$ cat src/rtl/cmd_pkg.sv
// rtl/cmd_pkg.sv - shared constants, FSM state and reply-kind enums for cmd_parser
package cmd_pkg;

  localparam logic [7:0] SYNC  = 8'hA5;
  localparam logic [7:0] OP_WR = 8'h57;
  localparam logic [7:0] OP_RD = 8'h52;
  localparam logic [7:0] ACK   = 8'h06;
  localparam logic [7:0] NAK   = 8'h15;

  localparam int DATA_W = 16;
  localparam int ADDR_W = 8;

  typedef enum logic [3:0] {
    S_IDLE, S_CMD, S_ADDR, S_DHI, S_DLO, S_CHK, S_EXEC, S_RDWAIT, S_RESP
  } state_e;

  typedef enum logic [1:0] {
    RSP_ACK, RSP_NAK, RSP_RD
  } rsp_e;

  function automatic logic [7:0] xor4(input logic [7:0] a, input logic [7:0] b,
                                      input logic [7:0] c, input logic [7:0] d);
    return a ^ b ^ c ^ d;
  endfunction

endpackage

$ cat src/rtl/cmd_parser_if.sv
// rtl/cmd_parser_if.sv - RX/TX byte FIFO and register-bus signals of cmd_parser
interface cmd_parser_if;

  logic [7:0]                  rx_fifo_data;
  logic                        rx_fifo_empty;
  logic                        rx_fifo_rd_en;
  logic [7:0]                  tx_fifo_data;
  logic                        tx_fifo_wr_en;
  logic                        tx_fifo_full;
  logic [cmd_pkg::ADDR_W-1:0]  reg_addr;
  logic [cmd_pkg::DATA_W-1:0]  reg_wdata;
  logic                        reg_wr_en;
  logic                        reg_rd_en;
  logic [cmd_pkg::DATA_W-1:0]  reg_rdata;
  logic                        reg_rd_valid;
  logic [7:0]                  err_cnt;

  modport master (
    input  rx_fifo_data, rx_fifo_empty, tx_fifo_full, reg_rdata, reg_rd_valid,
    output rx_fifo_rd_en, tx_fifo_data, tx_fifo_wr_en, reg_addr, reg_wdata,
           reg_wr_en, reg_rd_en, err_cnt
  );

  modport slave (
    output rx_fifo_data, rx_fifo_empty, tx_fifo_full, reg_rdata, reg_rd_valid,
    input  rx_fifo_rd_en, tx_fifo_data, tx_fifo_wr_en, reg_addr, reg_wdata,
           reg_wr_en, reg_rd_en, err_cnt
  );

endinterface

$ cat src/rtl/cmd_parser.sv
// rtl/cmd_parser.sv - host command frame decoder driving the register bus and reply FIFO
// CMD_CHECKSUM_EN adds a trailing XOR check byte to frames and to read replies.
module cmd_parser
  import cmd_pkg::*;
#(
  parameter int P_DATA_W      = DATA_W,
  parameter int P_ADDR_W      = ADDR_W,
  parameter int P_TIMEOUT_CYC = 500_000
) (
  input  logic          clk,
  input  logic          rst_n,
  cmd_parser_if.master  bus
);

  localparam int TO_W = $clog2(P_TIMEOUT_CYC);
  localparam logic [TO_W-1:0] TO_MAX = TO_W'(P_TIMEOUT_CYC - 1);
`ifdef CMD_CHECKSUM_EN
  localparam logic [2:0] RD_LAST = 3'd4;
`else
  localparam logic [2:0] RD_LAST = 3'd3;
`endif

  state_e              state_q, state_d;
  rsp_e                rsp_q, rsp_d;
  logic                inflight_q, inflight_d;
  logic [TO_W-1:0]     to_q, to_d;
  logic                bad_q, bad_d;
  logic                rd_q, rd_d;
  logic [P_ADDR_W-1:0] addr_q, addr_d;
  logic [P_DATA_W-1:0] data_q, data_d;
  logic [2:0]          idx_q, idx_d;
  logic [7:0]          err_q, err_d;
`ifdef CMD_CHECKSUM_EN
  logic [7:0]          cmd_q, cmd_d;
`endif

  logic       rx_phase, armed, rd_en_c, reg_wr_c, reg_rd_c, tx_wr_c;
  logic [7:0] rx_byte, err_inc, rsp_byte, rsp_last;

  assign rx_byte  = bus.rx_fifo_data;
  assign rx_phase = (state_q == S_IDLE) || (state_q == S_CMD) || (state_q == S_ADDR) ||
                    (state_q == S_DHI)  || (state_q == S_DLO) || (state_q == S_CHK);
  assign armed    = rx_phase && (state_q != S_IDLE);
  assign err_inc  = (err_q == 8'hFF) ? err_q : err_q + 8'd1;
  assign rsp_last = (rsp_q == RSP_RD) ? {5'd0, RD_LAST} : 8'd0;

  always_comb begin
    rsp_byte = 8'h00;
    case (rsp_q)
      RSP_ACK: rsp_byte = ACK;
      RSP_NAK: rsp_byte = NAK;
      default: begin
        case (idx_q)
          3'd0:    rsp_byte = SYNC;
          3'd1:    rsp_byte = addr_q;
          3'd2:    rsp_byte = data_q[15:8];
          3'd3:    rsp_byte = data_q[7:0];
          default: rsp_byte = xor4(8'h00, addr_q, data_q[15:8], data_q[7:0]);
        endcase
      end
    endcase
  end

  always_comb begin
    state_d  = state_q;
    rsp_d    = rsp_q;
    to_d     = '0;
    bad_d    = bad_q;
    rd_d     = rd_q;
    addr_d   = addr_q;
    data_d   = data_q;
    idx_d    = idx_q;
    err_d    = err_q;
`ifdef CMD_CHECKSUM_EN
    cmd_d    = cmd_q;
`endif
    reg_wr_c = 1'b0;
    reg_rd_c = 1'b0;
    tx_wr_c  = 1'b0;
    // Only one pop outstanding: the popped byte is consumed the cycle after rd_en.
    rd_en_c    = rx_phase && !bus.rx_fifo_empty && !inflight_q;
    inflight_d = rd_en_c;

    case (state_q)
      S_IDLE: if (inflight_q && rx_byte == SYNC) begin
        state_d = S_CMD;
        bad_d   = 1'b0;
      end
      S_CMD: if (inflight_q) begin
        rd_d    = (rx_byte == OP_RD);
        bad_d   = (rx_byte != OP_RD) && (rx_byte != OP_WR);
`ifdef CMD_CHECKSUM_EN
        cmd_d   = rx_byte;
`endif
        state_d = S_ADDR;
      end
      S_ADDR: if (inflight_q) begin
        addr_d  = rx_byte;
        state_d = S_DHI;
      end
      S_DHI: if (inflight_q) begin
        data_d[15:8] = rx_byte;
        state_d      = S_DLO;
      end
      S_DLO: if (inflight_q) begin
        data_d[7:0] = rx_byte;
`ifdef CMD_CHECKSUM_EN
        state_d     = S_CHK;
`else
        state_d     = S_EXEC;
`endif
      end
`ifdef CMD_CHECKSUM_EN
      S_CHK: if (inflight_q) begin
        if (rx_byte != xor4(cmd_q, addr_q, data_q[15:8], data_q[7:0])) bad_d = 1'b1;
        state_d = S_EXEC;
      end
`endif
      S_EXEC: begin
        idx_d   = 3'd0;
        state_d = S_RESP;
        if (bad_q) begin
          rsp_d = RSP_NAK;
          err_d = err_inc;
        end else if (rd_q) begin
          reg_rd_c = 1'b1;
          rsp_d    = RSP_RD;
          state_d  = S_RDWAIT;
        end else begin
          reg_wr_c = 1'b1;
          rsp_d    = RSP_ACK;
        end
      end
      S_RDWAIT: if (bus.reg_rd_valid) begin
        data_d  = bus.reg_rdata;
        state_d = S_RESP;
      end
      S_RESP: if (!bus.tx_fifo_full) begin
        tx_wr_c = 1'b1;
        if ({5'd0, idx_q} == rsp_last) begin
          idx_d   = 3'd0;
          state_d = S_IDLE;
        end else begin
          idx_d = idx_q + 3'd1;
        end
      end
      default: state_d = S_IDLE;
    endcase

    // An arriving byte always wins over an expiring inter-byte timer.
    if (armed && !inflight_q) begin
      if (to_q == TO_MAX) begin
        state_d = S_IDLE;
        err_d   = err_inc;
      end else begin
        to_d = to_q + 1'b1;
      end
    end
  end

  always_ff @(posedge clk or negedge rst_n) begin
    if (!rst_n) begin
      state_q    <= S_IDLE;
      rsp_q      <= RSP_ACK;
      inflight_q <= 1'b0;
      to_q       <= '0;
      bad_q      <= 1'b0;
      rd_q       <= 1'b0;
      addr_q     <= '0;
      data_q     <= '0;
      idx_q      <= '0;
      err_q      <= '0;
`ifdef CMD_CHECKSUM_EN
      cmd_q      <= '0;
`endif
    end else begin
      state_q    <= state_d;
      rsp_q      <= rsp_d;
      inflight_q <= inflight_d;
      to_q       <= to_d;
      bad_q      <= bad_d;
      rd_q       <= rd_d;
      addr_q     <= addr_d;
      data_q     <= data_d;
      idx_q      <= idx_d;
      err_q      <= err_d;
`ifdef CMD_CHECKSUM_EN
      cmd_q      <= cmd_d;
`endif
    end
  end

  assign bus.rx_fifo_rd_en = rd_en_c;
  assign bus.tx_fifo_wr_en = tx_wr_c;
  assign bus.tx_fifo_data  = (state_q == S_RESP) ? rsp_byte : 8'h00;
  assign bus.reg_addr      = addr_q;
  assign bus.reg_wdata     = data_q;
  assign bus.reg_wr_en     = reg_wr_c;
  assign bus.reg_rd_en     = reg_rd_c;
  assign bus.err_cnt       = err_q;

endmodule

$ cat src/flat_wrapper.sv
// flat-port wrapper written by rule: the top's interface ports become plain ports
module cmd_parser_flat import cmd_pkg::*;
#(
  parameter int P_DATA_W      = DATA_W,
  parameter int P_ADDR_W      = ADDR_W,
  parameter int P_TIMEOUT_CYC = 500_000
)
  (clk, rst_n, bus_rx_fifo_data, bus_rx_fifo_empty, bus_tx_fifo_full, bus_reg_rdata, bus_reg_rd_valid, bus_rx_fifo_rd_en, bus_tx_fifo_data, bus_tx_fifo_wr_en, bus_reg_addr, bus_reg_wdata, bus_reg_wr_en, bus_reg_rd_en, bus_err_cnt);
  cmd_parser_if bus_i ();
  input  logic clk;
  input  logic rst_n;
  input wire logic [$bits(bus_i.rx_fifo_data)-1:0] bus_rx_fifo_data;
  input wire logic [$bits(bus_i.rx_fifo_empty)-1:0] bus_rx_fifo_empty;
  input wire logic [$bits(bus_i.tx_fifo_full)-1:0] bus_tx_fifo_full;
  input wire logic [$bits(bus_i.reg_rdata)-1:0] bus_reg_rdata;
  input wire logic [$bits(bus_i.reg_rd_valid)-1:0] bus_reg_rd_valid;
  output wire logic [$bits(bus_i.rx_fifo_rd_en)-1:0] bus_rx_fifo_rd_en;
  output wire logic [$bits(bus_i.tx_fifo_data)-1:0] bus_tx_fifo_data;
  output wire logic [$bits(bus_i.tx_fifo_wr_en)-1:0] bus_tx_fifo_wr_en;
  output wire logic [$bits(bus_i.reg_addr)-1:0] bus_reg_addr;
  output wire logic [$bits(bus_i.reg_wdata)-1:0] bus_reg_wdata;
  output wire logic [$bits(bus_i.reg_wr_en)-1:0] bus_reg_wr_en;
  output wire logic [$bits(bus_i.reg_rd_en)-1:0] bus_reg_rd_en;
  output wire logic [$bits(bus_i.err_cnt)-1:0] bus_err_cnt;
  assign bus_i.rx_fifo_data = bus_rx_fifo_data;
  assign bus_i.rx_fifo_empty = bus_rx_fifo_empty;
  assign bus_i.tx_fifo_full = bus_tx_fifo_full;
  assign bus_i.reg_rdata = bus_reg_rdata;
  assign bus_i.reg_rd_valid = bus_reg_rd_valid;
  assign bus_rx_fifo_rd_en = bus_i.rx_fifo_rd_en;
  assign bus_tx_fifo_data = bus_i.tx_fifo_data;
  assign bus_tx_fifo_wr_en = bus_i.tx_fifo_wr_en;
  assign bus_reg_addr = bus_i.reg_addr;
  assign bus_reg_wdata = bus_i.reg_wdata;
  assign bus_reg_wr_en = bus_i.reg_wr_en;
  assign bus_reg_rd_en = bus_i.reg_rd_en;
  assign bus_err_cnt = bus_i.err_cnt;
  cmd_parser #(.P_DATA_W(P_DATA_W), .P_ADDR_W(P_ADDR_W), .P_TIMEOUT_CYC(P_TIMEOUT_CYC)) u_core (.clk(clk), .rst_n(rst_n), .bus(bus_i));
endmodule
$ cat config.mk
export PLATFORM = asap7
export DESIGN_NAME = cmd_parser_flat
export DESIGN_NICKNAME = d
export VERILOG_FILES = /design/src/rtl/cmd_pkg.sv /design/src/rtl/cmd_parser_if.sv /design/src/rtl/cmd_parser.sv /design/src/flat_wrapper.sv
export SDC_FILE = /design/constraint.sdc
export NUM_CORES = 1
export LEC_CHECK = 0
export BUFFER_PORTS_ARGS = -buffer_cell BUFx2_ASAP7_75t_R
export CAP_MARGIN = 10
export CORE_MARGIN = 1.2
export CORE_UTILIZATION = 30
export CORNER = BC
export DETAILED_ROUTE_END_ITERATION = 6
export GPL_TIMING_DRIVEN = 0
export HOLD_SLACK_MARGIN = 3.0
export MAX_ROUTING_LAYER = M5
export PLACE_DENSITY_LB_ADDON = 0.12
export RECOVER_POWER = 50
export SKIP_CTS_REPAIR_TIMING = 1
export SLEW_MARGIN = 10
export SYNTH_ARGS = -nofsm -noshare
export SYNTH_HDL_FRONTEND = slang
export SYNTH_SLANG_ARGS = --single-unit
$ cat constraint.sdc
# times in ps, capacitances in fF
create_clock -name clk -period 285 [get_ports clk]
set_input_delay 57 -clock clk [delete_from_list [all_inputs] [get_ports clk]]
set_output_delay 57 -clock clk [all_outputs]
set_load 0.5 [all_outputs]
Word level (Yosys, flattened, before mapping)
Index checks and enable logic that the tools add are counted.
Storage, ports and cells
  flip-flop bits (word level): 63
  input port bits: 29
  output and inout bits: 44
  logic and storage cells: 113
Operators by class
  add/subtract/negate cells: 3
  equality and inequality tests: 26
  muxes and demuxes: 44
  bitwise logic cells: 2
  reductions and logical operators: 27
Operators by type and width (number)
  8-bit two-way mux: 7
  4-bit two-way mux: 12
  8-bit case mux with 2 select lines: 3
  19-bit two-way mux: 2
  4-bit case mux with 8 select lines: 1
  8-bit case mux with 4 select lines: 1
  19-bit by 1-bit adder with 19-bit output, second input constant: 1
  19-bit == test, second input constant: 1
  4-bit by 3-bit == test with 1-bit output, second input constant: 4
  8-bit == test, second input constant: 2
  16-bit two-way mux: 1
  8-bit by 7-bit != test with 1-bit output, second input constant: 2
  8-bit XOR: 2
  1-bit two-way mux: 10
  3-bit AND reduction: 3
  8-bit by 1-bit adder with 8-bit output, second input constant: 1
  3-bit by 8-bit == test with 1-bit output: 1
  4-bit by 2-bit == test with 1-bit output, second input constant: 2
  8-bit by 7-bit == test with 1-bit output, second input constant: 1
  2-bit nonzero test: 4
  3-bit by 2-bit == test with 1-bit output, second input constant: 2
  1-bit logical AND: 6
  2-bit two-way mux: 3
  3-bit two-way mux: 2
  other kinds (17): 28

Logic depth before layout (Yosys ltp)
  depth in word-level cells: 9
  gate-level depth with buffers: 8

Worst setup path after synthesis
No wires, ideal clock.
  path type: register to output
  start point: register u_core.idx_q[0]
  end point: output bus_tx_fifo_data[4]
  arrival: 172.4 ps
  slack: 55.6 ps
  cell stages (with the launch flop): 7
  path buffers: 1
  cell sequence: DFFASRHQNx1 BUFx2 INVx1 OA211x2 OR3x1 OA211x2 OA21x2
On the way
  cells in the longest elaborated chain, start to end: 4
  elaborated cells on any way between the ends: 7
RTL lines
  start, declared: RTL line cmd_parser.sv:31  | logic [2:0] idx_q, idx_d;
  start signal, assigned: RTL line cmd_parser.sv:185  | idx_q <= idx_d;
  3-bit by 2-bit == test with 1-bit output, or another cell as far along: RTL line cmd_parser.sv:53  | case (idx_q)
  8-bit case mux with 4 select lines *: RTL line cmd_parser.sv:53
  8-bit case mux with 2 select lines *: RTL line cmd_parser.sv:49  | case (rsp_q)
  8-bit two-way mux *: RTL line cmd_parser.sv:195  | assign bus.tx_fifo_data = (state_q == S_RESP) ? rsp_byte : 8'h00;
  end, declared: RTL line flat_wrapper.sv:18  | output wire logic [$bits(bus_i.tx_fifo_data)-1:0] bus_tx_fifo_data;
Every way passes the cells marked *; elsewhere a longest branch is shown, timed or not.

Final worst setup path
  start point: register u_core.idx_q[1]
  end point: output bus_tx_fifo_data[4]
The elaborated chain is that of the path after synthesis.

==> summary.md <==
| Metric | Value |
|---|---|
| Status | complete, no violations |
| Worst-Margin Slew | about 220 ps |
| First drt pass iteration count | 3 |
| Simple-gate share of the synthesized area | between 20% and 30% |
| Area Growth Syn to Fin | 22.6% |
| Placed cells | about 680 |
| DRC | 0 |
| CP max stage delay | 51 ps |
| Crit path time final | 280 ps |
| Core Util, Final | 37.8% |
| Adder-Cell Fraction of Synth Area | 0% |
| Period utilisation layout | 98.4% |
| Multi-input logic area | 31.3 µm² |
| Clock skew | 3.10 ps |
| Via density | 6.61 |
| R2r endpoint | u_core.bus.err_cnt[0] |
| Power Total | around 1.6 mW |
| Most used cell, CP | OA211x2 |
| Post-DP HPWL | about 1100 µm |
| Synth Flop Type | DFFASRHQNx1 |
| Vias in the first global route | 4344 |
| Gpl congestion | 0.601 |
| Synth Cell Area | between 50 and 60 µm² |
| Initial DRC count | roughly 130 |
| Post-placement setup slack | roughly 29 ps |
| Die Area | 271 µm² |
| Crit path capture type | output pin |
| Worst Path Arrival | 223 ps |
| Leakage | 41.2 nW |
| Rel. slew slack | 32.0% |
| Worst-Skew Late Latency | 47 ps |
| Top Metal Used | M5 |
| Crit Path Class | reg -> out |
| Post-synthesis cell count | roughly 450 |
| Vias after detailed routing | ~4600 |
| RR Startpoint | u_core.to_q[0] |
| Hold Path Stages | 3 |
| CP cell instances | BUFx3 > OA211x2 > OR3x1 > OA211x2 > OA21x2 > BUFx2 |
| Core ar. | 193 µm² |
| Diodes inserted | 0 |
| MaxCap Viol Count | 0 |
| DRT antenna net count | 0 |
| Root Driver | BUFx4 |
| Final std cells w/o fill | 702 |
| Fin Hold WS | 26.3 ps |
| Share of layout cells above drive strength 1 | 38.5% |
| Pins Over Slew Limit | 0 |
| FP Rows | 51 |
| M2 WL | between 600 and 700 µm |
| Final worst setup slack | 4.59 ps |
| M4 wire len | 91 µm |
| Register area | ~24 µm² |
| Post-Syn Area per Cell | about 0.13 µm² |
| Worst r2r path cells | 7 |
| Pin count of the biggest net entering global routing | 64 |
| Total GRT Usage | 8.83% |
| Peak supply drop | 4130 µV |
| I/O Buffers | 72 |
| CP Max Fanout | 10 |
| Min-Delay Path Class | in -> reg |
| Largest family of logic cells by synthesized area | simple AND/OR/NAND/NOR gates |
| DIE HEIGHT | 16.5 µm |
| Post-synthesis compound-gate area fraction | 20.1% |
| Setup violations, final | 0 |
| Hold_sp | bus_rx_fifo_empty |
| Asr flop ratio synth | 100% |
| Cell family with most CP delay | compound AO/OA/AOI/OAI gates |
| XOR/XNOR share of the synthesized area | 6.00% |
| Die width | 16.5 µm |
| Synth Register Bits | between 60 and 70 |
| Fillers | roughly 1000 |
| Clock Tree Buf Depth | 2 |
| Initial Utilization | 30.8% |
| Fin. Hold Viols | 0 |
| Slowest CP cell | DFFASRHQNx1 |
| CTS tree | done |
| Layout Nets | 624 |
| Io pins | 73 |
| Yosys cell types | 36 |
| Highest clock rate | ~3600 MHz |
| Power per cell area | 21600 mW/mm² |
| Worst Path Buf+Inv | 2 |
| CTS buffer count | 9 |
| WL per Instance | approximately 2.1 µm |
| Register area share after synthesis | 40.3% |
| Clock Sinks | 63 |
| Final WL | 1470 µm |
| H-tree levels | 3 |
| R2r setup slk | 42 ps |
| Clock transition at path regs | 18 ps |
| Global-route wire length before repair | 2280 µm |
| Remaining global-route overflow | 0 |
| Worst Hold End | u_core.inflight_q |
| Crit path required time | 228 ps |
| Yosys warnings | 1 |
| M3 wire len | about 640 µm |
| RSZ-0062 raised after global routing | yes |
| Worst setup SP type | flip-flop |
[sequential cells by signal, summed over array words and instances (netlist names)]
signal and count:
u_core.inflight_q 1, u_core.rd_q 1, u_core.idx_q 3, u_core.bus.reg_wdata 16
u_core.state_q 4, u_core.bus.reg_addr 8, u_core.bad_q 1, u_core.bus.err_cnt 8
u_core.to_q 19, u_core.rsp_q 2
[synth_stat cells, types with 12 or more instances]
master	n	area share [%]
AND2x2	22	3.2
INVx1	55	4.1
BUFx2	18	2.2
AND3x1	27	4.0
DFFASRHQNx1	63	40
NAND2x1	47	6.9
OA211x2	16	3.1
AO21x1	32	4.7
OR4x1	12	2.1
NOR2x1	13	1.9
OR3x1	16	2.4
OA21x2	41	7.1
[worst register-to-register path, delay by kind of cell, from the launching register on]
kind	cells	stage delay [ps]
AND/OR/NAND/NOR	4	117
flip-flops	1	55
buffers and inverters	2	36
AO/OA/AOI/OAI	1	21
[metal layers]
metal | track usage, % | vias to the layer above
M7 | - | -
M6 | - | 0
M5 | 2.93 | 0
M4 | 1.70 | 56
M3 | 12.0 | 231
M2 | 16.8 | 2594
M1 | - | 1757
[per-stage QoR]
step / area (µm²) / TNS (ps)
5_1_grt: 72.7 / -2.46
6_report: 72.7 / 0
3_3_place_gp: 70.3 / 0
4_1_cts: 72.2 / -68.3
3_5_place_dp: 70.3 / 0
2_1_floorplan: 62.0 / 0
[final cells by class]
| class | count | share of cell area [%] |
|---|---|---|
| tie | 63 | 3.79 |
| inverter | 56 | 3.49 |
| sequential | 63 | 32.8 |
| buffer | 21 | 2.47 |
| clock buffer | 13 | 2.24 |
| clock inverter | 3 | 0.361 |
| tap | 102 | 4.09 |
| timing repair buffer | 76 | 7.70 |
| multi-input combinational | 305 | 43.0 |
[kinds of logic (layout without fill, tap and decap cells)]
| family | Yosys count | count (layout) |
|---|---|---|
| buffers and inverters | 77 | 169 |
| other | 1 | 63 |
| DFF | 63 | 63 |
| and+or+nand+nor | 170 | 170 |
| xor gates and xnor gates | 22 | 22 |
| AOI/OAI and AO/OA | 113 | 113 |
[worst max-delay path by stage]
stage          depth (start not counted)                  end       startpoint  slack [ps]
2_1_floorplan                          6  bus_tx_fifo_data[4]  u_core.idx_q[0]          56
3_3_place_gp                           7  bus_tx_fifo_data[4]  u_core.idx_q[0]          28
3_5_place_dp                           7  bus_tx_fifo_data[4]  u_core.idx_q[0]          29
4_1_cts                                7  bus_tx_fifo_data[4]  u_core.idx_q[0]         -25
5_1_grt                                6  bus_tx_fifo_data[4]  u_core.idx_q[1]          -2
6_report                               6  bus_tx_fifo_data[4]  u_core.idx_q[1]           5
[power breakdown]
part	internal (mW)	switching (mW)	total [mW]
clock	0.149	0.132	0.281
combinational	0.448	0.345	0.793
sequential	0.389	0.106	0.495
[cell usage in the layout, fill, tap and decap left out, types with 2 or more instances in the layout]
cell / netlist / layout
BUFx2: 18 / 88
DFFASRHQNx1: 63 / 63
TIEHIx1: 1 / 63
INVx1: 55 / 53
NAND2x1: 47 / 47
OA21x2: 41 / 41
AO21x1: 32 / 32
AND3x1: 27 / 27
AND2x2: 22 / 22
OR3x1: 16 / 16
OA211x2: 16 / 16
NOR2x1: 13 / 13
OR4x1: 12 / 12
XNOR2x2: 11 / 11
OAI21x1: 10 / 10
OR5x1: 10 / 10
XOR2x2: 9 / 9
OR2x2: 9 / 9
BUFx4: 0 / 9
BUFx3: 2 / 7
AND4x1: 6 / 6
AOI22x1: 6 / 6
BUFx6f: 1 / 3
INVx3: 0 / 2
INVx4: 0 / 2
AO22x1: 2 / 2
AO32x1: 2 / 2
OR3x4: 2 / 2
NAND3x1: 2 / 2
XNOR2x1: 2 / 2
BUFx12: 0 / 2
Power figures use the tool's default switching activity.
